$ cat src/rtl/hqm_list_sel_rf_64x8_ctl.sv
// hqm_list_sel_rf_64x8_ctl
//   Access controller in front of the 64x8 list-select register file.
//   After reset it writes zero to every entry. It then accepts independent
//   write and read requests and drives the RF ports. A read that collides
//   with a same-cycle write returns the write data. Read responses come back
//   through a small FIFO that the consumer can stall.
//
// State table
//   state   | meaning
//   ST_INIT | zero-fill the RF one entry per cycle; both request readies low
//   ST_RUN  | normal operation; write pass-through, credited reads
//
// Ports
//   clk, rst                       clock, async active-high reset
//   wr_req_valid/ready/addr/data   write request channel
//   rd_req_valid/ready/addr        read request channel
//   rd_rsp_valid/ready/data        read response channel (head of FIFO)
//   init_done                      zero-fill has completed
//   rf_we/waddr/wdata              RF write port
//   rf_re/raddr/rdata              RF read port, rdata valid RD_LAT cycles after rf_re
module hqm_list_sel_rf_64x8_ctl #(
    parameter int DEPTH      = 64,
    parameter int DWIDTH     = 8,
    parameter int RD_LAT     = 1,
    parameter int OBUF_DEPTH = 2
) (
    input  logic              clk,
    input  logic              rst,
    input  logic              wr_req_valid,
    output logic              wr_req_ready,
    input  logic [5:0]        wr_req_addr,
    input  logic [DWIDTH-1:0] wr_req_data,
    input  logic              rd_req_valid,
    output logic              rd_req_ready,
    input  logic [5:0]        rd_req_addr,
    output logic              rd_rsp_valid,
    input  logic              rd_rsp_ready,
    output logic [DWIDTH-1:0] rd_rsp_data,
    output logic              init_done,
    output logic              rf_we,
    output logic [5:0]        rf_waddr,
    output logic [DWIDTH-1:0] rf_wdata,
    output logic              rf_re,
    output logic [5:0]        rf_raddr,
    input  logic [DWIDTH-1:0] rf_rdata
);

    localparam int         PW        = (OBUF_DEPTH > 1) ? $clog2(OBUF_DEPTH) : 1;
    localparam int         CW        = $clog2(OBUF_DEPTH + 1);
    localparam int         OW        = $clog2(OBUF_DEPTH + RD_LAT + 1) + 1;
    localparam logic [5:0] LAST_ADDR = 6'(DEPTH - 1);

    typedef enum logic {ST_INIT, ST_RUN} state_t;

    state_t            state_q, state_d;
    logic [5:0]        init_cnt_q;

    logic [RD_LAT-1:0] infl_q;
    logic [RD_LAT-1:0] byp_q;
    logic [DWIDTH-1:0] byp_data_q [RD_LAT];

    logic [DWIDTH-1:0] obuf_q [OBUF_DEPTH];
    logic [PW-1:0]     wr_ptr_q, rd_ptr_q;
    logic [CW-1:0]     cnt_q;

    logic              rd_issue;
    logic              collide;
    logic              push, pop;
    logic [DWIDTH-1:0] push_data;
    logic [OW-1:0]     infl_cnt;
    logic [OW-1:0]     occ_net;
    logic              credit_ok;

    function automatic logic [PW-1:0] ptr_inc(input logic [PW-1:0] p);
        return (p == PW'(OBUF_DEPTH - 1)) ? '0 : p + 1'b1;
    endfunction

    // ---------------- FSM: state register ----------------
    always_ff @(posedge clk or posedge rst) begin
        if (rst) begin
            state_q <= ST_INIT;
        end else begin
            state_q <= state_d;
        end
    end

    // ---------------- FSM: next state ----------------
    always_comb begin
        state_d = state_q;
        case (state_q)
            ST_INIT: if (init_cnt_q == LAST_ADDR) state_d = ST_RUN;
            ST_RUN:  state_d = ST_RUN;
            default: state_d = ST_INIT;
        endcase
    end

    // ---------------- FSM: outputs ----------------
    // rf_we is gated by rst so the array sees no write while reset is held.
    always_comb begin
        wr_req_ready = 1'b0;
        rd_req_ready = 1'b0;
        init_done    = 1'b0;
        rf_we        = 1'b0;
        rf_waddr     = init_cnt_q;
        rf_wdata     = '0;
        case (state_q)
            ST_INIT: begin
                rf_we = !rst;
            end
            ST_RUN: begin
                init_done    = 1'b1;
                wr_req_ready = 1'b1;
                rd_req_ready = credit_ok;
                rf_we        = wr_req_valid;
                rf_waddr     = wr_req_addr;
                rf_wdata     = wr_req_data;
            end
            default: ;
        endcase
    end

    always_ff @(posedge clk or posedge rst) begin
        if (rst) begin
            init_cnt_q <= '0;
        end else if (state_q == ST_INIT) begin
            init_cnt_q <= init_cnt_q + 1'b1;
        end
    end

    // ---------------- read issue and in-flight tracking ----------------
    assign rd_issue = rd_req_valid && rd_req_ready;
    assign rf_re    = rd_issue;
    assign rf_raddr = rd_req_addr;
    // wr_req_ready is high whenever a read can issue, so a valid write here is accepted.
    assign collide  = wr_req_valid && (wr_req_addr == rd_req_addr);

    always_ff @(posedge clk or posedge rst) begin
        if (rst) begin
            infl_q <= '0;
            byp_q  <= '0;
            for (int i = 0; i < RD_LAT; i++) byp_data_q[i] <= '0;
        end else begin
            infl_q[0]     <= rd_issue;
            byp_q[0]      <= rd_issue && collide;
            byp_data_q[0] <= wr_req_data;
            for (int i = 1; i < RD_LAT; i++) begin
                infl_q[i]     <= infl_q[i-1];
                byp_q[i]      <= byp_q[i-1];
                byp_data_q[i] <= byp_data_q[i-1];
            end
        end
    end

    always_comb begin
        infl_cnt = '0;
        for (int i = 0; i < RD_LAT; i++) infl_cnt = infl_cnt + OW'(infl_q[i]);
    end

    // Credit counts buffered plus in-flight responses, freeing the slot that
    // leaves this cycle so streaming reads sustain one per cycle.
    assign occ_net   = OW'(cnt_q) + infl_cnt - OW'(pop);
    assign credit_ok = (occ_net < OW'(OBUF_DEPTH));

    // ---------------- output response FIFO ----------------
    assign push      = infl_q[RD_LAT-1];
    assign push_data = byp_q[RD_LAT-1] ? byp_data_q[RD_LAT-1] : rf_rdata;
    assign pop       = rd_rsp_valid && rd_rsp_ready;

    always_ff @(posedge clk or posedge rst) begin
        if (rst) begin
            for (int i = 0; i < OBUF_DEPTH; i++) obuf_q[i] <= '0;
            wr_ptr_q <= '0;
            rd_ptr_q <= '0;
            cnt_q    <= '0;
        end else begin
            if (push) begin
                obuf_q[wr_ptr_q] <= push_data;
                wr_ptr_q         <= ptr_inc(wr_ptr_q);
            end
            if (pop) begin
                rd_ptr_q <= ptr_inc(rd_ptr_q);
            end
            cnt_q <= cnt_q + CW'(push) - CW'(pop);
        end
    end

    assign rd_rsp_valid = (cnt_q != '0);
    assign rd_rsp_data  = obuf_q[rd_ptr_q];

endmodule

$ cat config.mk
export PLATFORM = asap7
export DESIGN_NAME = hqm_list_sel_rf_64x8_ctl
export DESIGN_NICKNAME = d
export VERILOG_FILES = /design/src/rtl/hqm_list_sel_rf_64x8_ctl.sv
export SDC_FILE = /design/constraint.sdc
export NUM_CORES = 1
export LEC_CHECK = 0
export ABC_AREA = 1
export BUFFER_PORTS_ARGS = -buffer_cell BUFx2_ASAP7_75t_R
export CAP_MARGIN = 0
export CORE_UTILIZATION = 30
export CORNER = BC
export DETAILED_ROUTE_END_ITERATION = 7
export GPL_TIMING_DRIVEN = 0
export PLACE_DENSITY_LB_ADDON = 0.15
export RECOVER_POWER = 25
export SLEW_MARGIN = 20
export SYNTH_ARGS = -nofsm -noshare
export SYNTH_HDL_FRONTEND = slang
export SYNTH_SLANG_ARGS = --single-unit
$ cat constraint.sdc
# times in ps, capacitances in fF
create_clock -name clk -period 180 [get_ports clk]
set_input_delay 9 -clock clk [delete_from_list [all_inputs] [get_ports clk]]
set_output_delay 9 -clock clk [all_outputs]
set_load 1 [all_outputs]
==> results.yml, run 1 <==
sta:
  grt_setup_unrepaired: "yes"
  layout_min_cycle_time_ps: 181
  finalWorstSetupSlack_ps: -1.34
  finalHoldViolCount: 0
  fmaxAchievable_mhz: 5510
  min_period_over_period: 1.01
  final_max_slew_viol_count: 0
  clock_skew_ps: 2.94
  setup_viol: 1
  max_slew_margin: 0.290
  hold-worst-slack_ps: 3.78
  worstMarginPinSlew_ps: 227
synth:
  ys_warn_count: 1
  ys_seq_elements: 37
  synth_area_um2: 29.2
  avgSynthCellArea_um2: 0.143
  synth_cell_types: 23
  ys_seq_area_frac: 0.481
  synth_cells: 204
pwr:
  p_leak_nw: 23.2
  power_density_mw_per_mm2: 10300
  max-vdd-ir-drop_mv: 3.27
  p_total_mw: 0.427
clock_tree:
  cts_buffers: 5
  htreeDepth: 2
  cts.sinks: 37
  insertion_delay_ps: 37
  cts-root-buf: "BUFx2"
  cts_tree: "done"
  clockBufferDepth: 2
  path_clk_slew_ps: 23
worst_setup_path:
  endpoint: "rf_re"
  cp-end-kind: "output pin"
  crit_arrival_ps: 172
  r2r_end: "obuf_q[0]"
  crit_fanout: 2
  startpoint_type: "flop"
  worst_r2r_path_depth: 4
  worstPathRequired_ps: 171
  timing.rr.start: "infl_q"
  path_cells: "BUFx3, NAND3x1, NAND2x1, AOI21x1, NAND3x1, INVx1, BUFx3"
  cpPeakStageDelay_ps: 46
  crit_slowest_cell: "DFFASRHQNx1"
  path_class: "reg2out"
  cp-startpoint: "cnt_q[0]"
  r2r_slack_ps: 29
run_status:
  violations: "negative setup slack"
  status: "complete, but fails checks"
routing:
  wl_m2_um: 211
  drc_errors: 0
  wl_m3_um: 284
  drt-pass1-iter-count: 2
  drtIter0Drc: 68
  wl_per_cell_um: 1.38
  finalWirelength_um: 590
  routed_via_density: 5.07
  ant_nets: 0
  wl_m4_um: 57
  vias: 2171
global_routing:
  gr-total-overflow: 0
  gr-usage-all-layers: 0.0560
  grt_pass1_wl_um: 1000
  grt_pass1_vias: 2351
  grt_max_degree: 38
floorplanning:
  core_um2: 95.5
  io_pins: 67
  die_height_um: 11.9
  num_rows: 36
  die-width_um: 11.9
  dieArea_um2: 141
  initial_utilization: 0.306
final_layout:
  multi_input_area_um2: 12.5
  postLayoutCellArea_um2: 41.6
  area_delta_synth_final_pct: 42.4
  n_fill_cell: 539
  drive_gt1_frac: 0.463
  fin_util: 0.435
  regArea_um2: 14.0
  antenna_cells: 0
  final_net_count: 388
min_path:
  hp-class: "in2reg"
placement:
  place_congestion: 0.517
  hpwl_um: 456
  port-buffer-count: 66
  placed_cell_area_um2: 37.7
flow_run:
  drv_cap: 0
-- where the power goes --
group | switching [mW] | internal, mW | leakage [nW]
clock | 0.0965 | 0.0586 | 0.348
combinational | 0.0333 | 0.0397 | 18.8
sequential | 0.00155 | 0.197 | 3.97
total | 0.131 | 0.295 | 23.2
-- synthesized netlist by cell type --
library cell	n	area (µm²)
NOR2x1	41	3.59
AO21x1	38	3.32
DFFASRHQNx1	37	14.0
INVx1	22	0.962
AND2x2	12	1.05
BUFx2	8	0.583
NAND2x1	6	0.525
XNOR2x2	6	0.962
XOR2x2	6	0.962
AND3x1	4	0.350
BUFx3	4	0.350
OA21x2	4	0.408
NAND3x1	3	0.481
AO21x2	2	0.204
AOI21x1	2	0.233
BUFx6f	2	0.292
AND2x4	1	0.146
AOI22x1	1	0.146
BUFx12f	1	0.262
INVx2	1	0.0583
INVx4	1	0.0875
NOR2x2	1	0.146
TIEHIx1	1	0.0437
-- worst min path at each step --
stage,from,to,slack (ps),cells past startpoint
after floorplan,wr_req_data[0],byp_data_q[0],-1,0
after detailed placement,wr_req_data[0],byp_data_q[0],11,1
after global placement,wr_req_data[2],byp_data_q[2],11,1
after CTS,wr_req_data[2],byp_data_q[2],3,4
after global routing,wr_req_data[0],byp_data_q[0],3,4
final,wr_req_data[2],byp_data_q[2],4,4
-- cells by family (layout without fill, tap and decap cells) --
group                     after synthesis  after routing  synth area share
other                                   1             37           0.00150
xor gates and xnor gates               12             12            0.0659
and+or+nand+nor                        68             68             0.215
AOI/OAI and AO/OA                      47             47             0.148
DFF                                    37             37             0.481
buffers and inverters                  39            155            0.0889
-- cell usage in the layout, fill, tap and decap left out --
cell / n
NAND3x1: 3
AO21x1: 38
BUFx12f: 1
NOR2x1: 41
NAND2x1: 6
TIEHIx1: 37
BUFx2: 114
XNOR2x2: 6
AO21x2: 2
DFFASRHQNx1: 37
INVx4: 1
INVx2: 1
BUFx4f: 1
BUFx3: 12
INVx1: 22
AOI21x1: 2
XOR2x2: 6
AND2x4: 1
BUFx6f: 3
AND2x2: 12
NOR2x2: 1
AOI22x1: 1
AND3x1: 4
OA21x2: 4
-- per-layer routing --
layer | share of wire | track usage | vias to the layer above
M7 | 0 | 0 | -
M6 | 0 | 0 | 0
M5 | 0.061 | 0.0205 | 0
M4 | 0.097 | 0.0317 | 39
M3 | 0.48 | 0.116 | 107
M2 | 0.36 | 0.107 | 1134
M1 | - | - | 891
-- per-stage QoR --
stage	cells	setup slack (ps)	TNS, ps
after floorplan	240	42.6	0
after global routing	428	-9.80	-11.9
after CTS	428	-5.71	-5.71
after global placement	378	30.4	0
after detailed placement	378	29.1	0
final	428	-1.34	-1.34
-- registers in the layout, summed over array words and instances, names as in the netlist --
register    cells
wr_ptr_q        1
byp_q           1
byp_data_q      8
rd_ptr_q        1
cnt_q           2
obuf_q         16
infl_q          1
state_q         1
init_cnt_q      6
-- final cells by class --
cell class                 count  share of cell area
multi-input combinational    127               0.301
sequential                    37               0.338
inverter                      24              0.0267
tie                           37              0.0389
timing repair buffer         109               0.196
clock buffer                   8              0.0140
buffer                        14              0.0347
tap                           72              0.0505
-- timing repair --
action                                  4_1_cts  5_1_grt
setup buffers                                 8        0
gates resized for setup                       1        3
hold buffers                                 35        0
pin swaps                                     2        1
endpoints found under the setup margin       19        3
endpoints found under the hold margin        27        0
-- worst max-delay path: cells and delay by family (launching register included) --
kind	cells	cell delay, ps
compound gates	1	14
flops	1	46
simple gates	3	33
buf+inv	3	41
Power figures use the tool's default switching activity.
==> inputs of run 2 (changes only) <==
- ABC_AREA: 1 -> not set
==> results.yml, run 2 <==
sta:
  worstMarginPinSlew_ps: 124
  final_max_slew_viol_count: 0
  layout_min_cycle_time_ps: 175
  clock_skew_ps: 3.12
  max_slew_margin: 0.612
  setup_tns_ps: 0
  grt_setup_unrepaired: "yes"
  setup_viol: 0
  hold-worst-slack_ps: 2.58
  finalWorstSetupSlack_ps: 4.60
  min_period_over_period: 0.974
  finalHoldViolCount: 0
  fmaxAchievable_mhz: 5700
run_status:
  status: "complete, no violations"
worst_setup_path:
  startpoint_type: "flop"
  crit_fanout: 10
  path_class: "reg2out"
  cp-startpoint: "state_q"
  worstPathRequired_ps: 171
  crit_arrival_ps: 166
  cp-end-kind: "output pin"
  worst_r2r_path_depth: 3
  timing.rr.start: "infl_q"
floorplanning:
  core_um2: 96.6
  num_rows: 36
  io_pins: 67
  initial_utilization: 0.312
  dieArea_um2: 144
  die_height_um: 12.0
  die-width_um: 12.0
routing:
  drc_errors: 0
  drtIter0Drc: 19
  wl_per_cell_um: 1.42
  wl_m4_um: 38
  routed_via_density: 5.21
  finalWirelength_um: 603
  drt-pass1-iter-count: 3
  vias: 2216
  wl_m3_um: 291
  wl_m2_um: 228
  ant_nets: 0
synth:
  synth_cell_types: 28
  synth_common_cells: "DFFASRHQNx1, NAND2x1, OA21x2"
  netlist_top_cells_area: "DFFASRHQNx1, OA21x2, NAND2x1"
  avgSynthCellArea_um2: 0.153
  synth_cells: 197
  yosysTopAreaCell: "DFFASRHQNx1"
  ys_warn_count: 1
  synth_area_um2: 30.1
  ys_seq_elements: 37
  dominantRegCellSynth: "DFFASRHQNx1"
  ys_seq_area_frac: 0.466
  synth.most_common_cell: "DFFASRHQNx1"
  yosysTopAreaCellShare: 0.466
  async_reset_ff_frac: 1.00
final_layout:
  postLayoutCellArea_um2: 43.3
  antenna_cells: 0
  final_net_count: 385
  largest_reg_flops: 16
  layout_commonest_cell: "BUFx2"
  largest_registers: "obuf_q: 16 flops, byp_data_q: 8 flops, init_cnt_q: 6 flops"
  fin_util: 0.449
  drive_gt1_frac: 0.586
  area_delta_synth_final_pct: 43.9
  layout_common_cells: "BUFx2, DFFASRHQNx1, TIEHIx1"
  regMostFlops: "obuf_q"
  final_cells: 425
global_routing:
  gr-usage-all-layers: 0.0524
  gr-total-overflow: 0
  grt_max_degree: 39
  grt_pass1_wl_um: 995
  grt_pass1_vias: 2276
min_path:
  hp-class: "in2reg"
  min_from: "wr_req_valid"
  holdPathStages: 4
pwr:
  max-vdd-ir-drop_mv: 5.56
  p_leak_nw: 27.9
  p_total_mw: 0.572
  power_density_mw_per_mm2: 13200
clock_tree:
  insertion_delay_ps: 38
  cts-root-buf: "BUFx2"
  cts.sinks: 37
  cts_buffers: 5
  htreeDepth: 2
  path_clk_slew_ps: 25
  cts_tree: "done"
  clockBufferDepth: 2
placement:
  place_congestion: 0.521
  pre_cts_slack_ps: -12.0
  placed_cell_area_um2: 38.6
  dpl.cell_count: 371
  hpwl_um: 455
  port-buffer-count: 66
flow_run:
  drv_cap: 0
## run 2: cell types whose count changed in the layout (fill, tap and decap cells not counted), moves of 4 or more
cell     change
AO21x1      -35
INVx1       -11
OR3x1        +4
AND2x2       +8
AOI21x1     +14
OAI21x1      +5
OA21x2      +20
XNOR2x2      +4
NAND2x1     +19
NOR2x1      -39
## run 2: cells by family (layout without fill, tap and decap cells)
family	count (synthesis)	count (layout)	share of synthesized area
XOR/XNOR	15	15	0.0799
AO/OA/AOI/OAI	52	52	0.194
buffers and inverters	31	151	0.0751
AND/OR/NAND/NOR	61	61	0.184
flip-flops	37	37	0.466
other	1	37	0.00145
## run 2: layout make-up
cell class | count | area [µm²]
Buffer | 17 | 1.84
Clock buffer | 8 | 0.904
Fill cell | 548 | 53.3
Inverter | 13 | 0.598
Multi-Input combinational cell | 128 | 13.8
Sequential cell | 37 | 14.0
Tap cell | 72 | 2.10
Tie cell | 37 | 1.62
Timing Repair Buffer | 113 | 8.46
## run 2: what timing repair did
item / CTS / global route
endpoints found under the setup margin: 20 / 13
gates resized for setup: 4 / 5
pin swaps: 0 / 1
setup buffers: 1 / 9
hold endpoints to repair: 64 / 0
hold buffers: 37 / 0
cloned: 0 / 0
## run 2: per-layer routing
metal	GRT usage	share of wire	vias to the layer above
M2	0.100	0.38	1185
M4	0.0234	0.063	42
M3	0.107	0.48	86
M6	0	0	0
M5	0.0264	0.073	0
M1	-	-	903
M7	0	0	-
## run 2: worst max-delay path, cell delays in order, from the launching register on
cell	delay, ps
DFFASRHQNx1	50
INVx2	10
BUFx6f	17
BUFx12f	15
AND3x1	20
BUFx3	14
## run 2: final timing paths
check / slack (ps) / to
setup reg to reg: 23 / obuf_q[0]
max in group asynchronous: 149 / cnt_q[1]
setup / recovery: 5 / rf_re
hold reg to reg: 48 / obuf_q[9]
hold / removal: 3 / byp_q
min in group asynchronous: 6 / byp_data_q[3]
## run 2: report_power, final
| part | internal (mW) | switching, mW | leakage [nW] |
|---|---|---|---|
| registers | 0.238 | 0.00173 | 4.40 |
| logic | 0.0551 | 0.0542 | 22.8 |
| clock network | 0.119 | 0.104 | 0.718 |
==> inputs of run 3 (changes only) <==
- CORE_ASPECT_RATIO: not set -> 1.4
- CTS_BUF_LIST: not set -> BUFx2_ASAP7_75t_R BUFx4_ASAP7_75t_R BUFx8_ASAP7_75t_R
==> results.yml, run 3 (synthesized netlist as in run 2, its figures left out) <==
final_layout:
  area_delta_synth_final_pct: 44.6
  drive_gt1_frac: 0.588
  largest_reg_flops: 16
  final_net_count: 386
  layout_commonest_cell: "BUFx2"
  regMostFlops: "obuf_q"
  antenna_cells: 0
  largest_registers: "obuf_q: 16 flops, byp_data_q: 8 flops, init_cnt_q: 6 flops"
  layout_common_cells: "BUFx2, DFFASRHQNx1, TIEHIx1"
floorplanning:
  initial_utilization: 0.308
  io_pins: 67
  core_um2: 97.8
  die-width_um: 10.5
  dieArea_um2: 145
  die_height_um: 13.9
  num_rows: 43
placement:
  port-buffer-count: 66
  hpwl_um: 480
  place_congestion: 0.536
sta:
  max_slew_margin: 0.626
  setup_tns_ps: 0
  final_max_slew_viol_count: 0
  grt_setup_unrepaired: "yes"
  layout_min_cycle_time_ps: 179
  fmaxAchievable_mhz: 5600
  worstMarginPinSlew_ps: 120
  clock_skew_ps: 2.62
  setup_viol: 0
  min_period_over_period: 0.993
  finalHoldViolCount: 0
routing:
  wl_per_cell_um: 1.38
  finalWirelength_um: 606
  drt-pass1-iter-count: 3
  drtIter0Drc: 23
  routed_via_density: 4.89
  vias: 2152
  ant_nets: 0
  drc_errors: 0
worst_setup_path:
  r2r_end: "obuf_q[0]"
  worstPathRequired_ps: 171
  crit_fanout: 11
  crit_arrival_ps: 170
  worst_r2r_path_depth: 4
  startpoint_type: "flop"
  timing.rr.start: "infl_q"
  endpoint: "rf_wdata[5]"
  cp-end-kind: "output pin"
  cp-startpoint: "state_q"
  r2r_slack_ps: 19
  path_class: "reg2out"
flow_run:
  drv_cap: 0
clock_tree:
  insertion_delay_ps: 42
  cts_tree: "done"
  htreeDepth: 2
  cts-root-buf: "BUFx4"
  clockBufferDepth: 2
  cts.sinks: 37
  path_clk_slew_ps: 18
  cts_buffers: 5
pwr:
  clkPwrFrac: 0.341
  internal_power_mw: 0.370
  max-vdd-ir-drop_mv: 4.13
  netSwitchingPower_mw: 0.164
  p_total_mw: 0.534
  p_seq_frac: 0.451
  p_sw_frac: 0.307
  power_density_mw_per_mm2: 12300
  comb_power_share: 0.208
  p_leak_nw: 27.3
global_routing:
  grt_max_degree: 39
  grt_pass1_vias: 2157
  gr-total-overflow: 0
  grt_pass1_wl_um: 977
  gr-usage-all-layers: 0.0533
run_status:
  status: "complete, no violations"
min_path:
  hp-class: "in2reg"
  holdPathStages: 4
-- run 3: changes by cell type in the layout (fill, tap and decap cells not counted), sizes merged --
cell / before / now
BUF: 138 / 136
INV: 13 / 16
-- run 3: worst max-delay path: stages (launching register included) --
cell and delay (ps):
DFFASRHQNx1 47, INVx2 9, BUFx6f 16, BUFx6f 18, AND2x2 18, BUFx2 13
-- run 3: layer usage --
layer / GRT usage / wire length (µm) / vias to the layer above
M1: - / - / 905
M2: 0.0957 / 216 / 1123
M3: 0.111 / 303 / 92
M4: 0.0305 / 53 / 32
M5: 0.0246 / 32 / 0
M6: 0 / 0 / 0
M7: 0 / 0 / -
-- run 3: power groups by stage --
stage | Sequential [mW] | Clock (mW) | Combinational [mW]
finish | 0.241 | 0.182 | 0.111
global route | 0.241 | 0.195 | 0.117
CTS | 0.241 | 0.186 | 0.110
detailed placement | 0.248 | 0 | 0.0969
global placement | 0.248 | 0 | 0.0970
floorplan | 0.248 | 0 | 0.0633
-- run 3: worst min-delay path by stage --
stage,from,end,slack [ps]
floorplan,wr_req_data[0],byp_data_q[0],-1
detailed placement,wr_req_data[3],byp_data_q[3],11
global placement,wr_req_data[5],byp_data_q[5],11
CTS,wr_req_data[7],byp_data_q[7],0.02
global route,wr_req_data[1],byp_data_q[1],0.2
finish,wr_req_valid,byp_q,1
-- run 3: stage by stage --
stage / hold WS [ps] / cells / utilization / area, µm² / setup slack [ps]
final: 1.06 / 440 / 0.445 / 43.5 / 1.28
after CTS: 0.0230 / 433 / 0.438 / 42.9 / -0.722
after global placement: 10.8 / 385 / 0.399 / 39.0 / -10.9
after global routing: 0.238 / 440 / 0.445 / 43.5 / -4.10
after detailed placement: 10.9 / 385 / 0.399 / 39.0 / -10.4
after floorplan: -0.972 / 233 / - / 31.7 / 34.2
-- run 3: cell type report --
cell class | instances | area, µm²
inverters | 13 | 0.598
clock inverters | 3 | 0.204
flip-flops and latches | 37 | 14.0
plain buffers | 17 | 1.84
multi-input cells | 128 | 13.8
clock buffers | 5 | 0.510
fillers | 549 | 54.3
tie cells | 37 | 1.62
repair buffers | 114 | 8.43
well taps | 86 | 2.51
-- run 3: repair_timing --
action                                  4_1_cts  5_1_grt
hold endpoints to repair                     64        2
hold buffers                                 39        2
setup buffers                                 2        5
endpoints found under the setup margin       20       12
resized for setup                             6        3
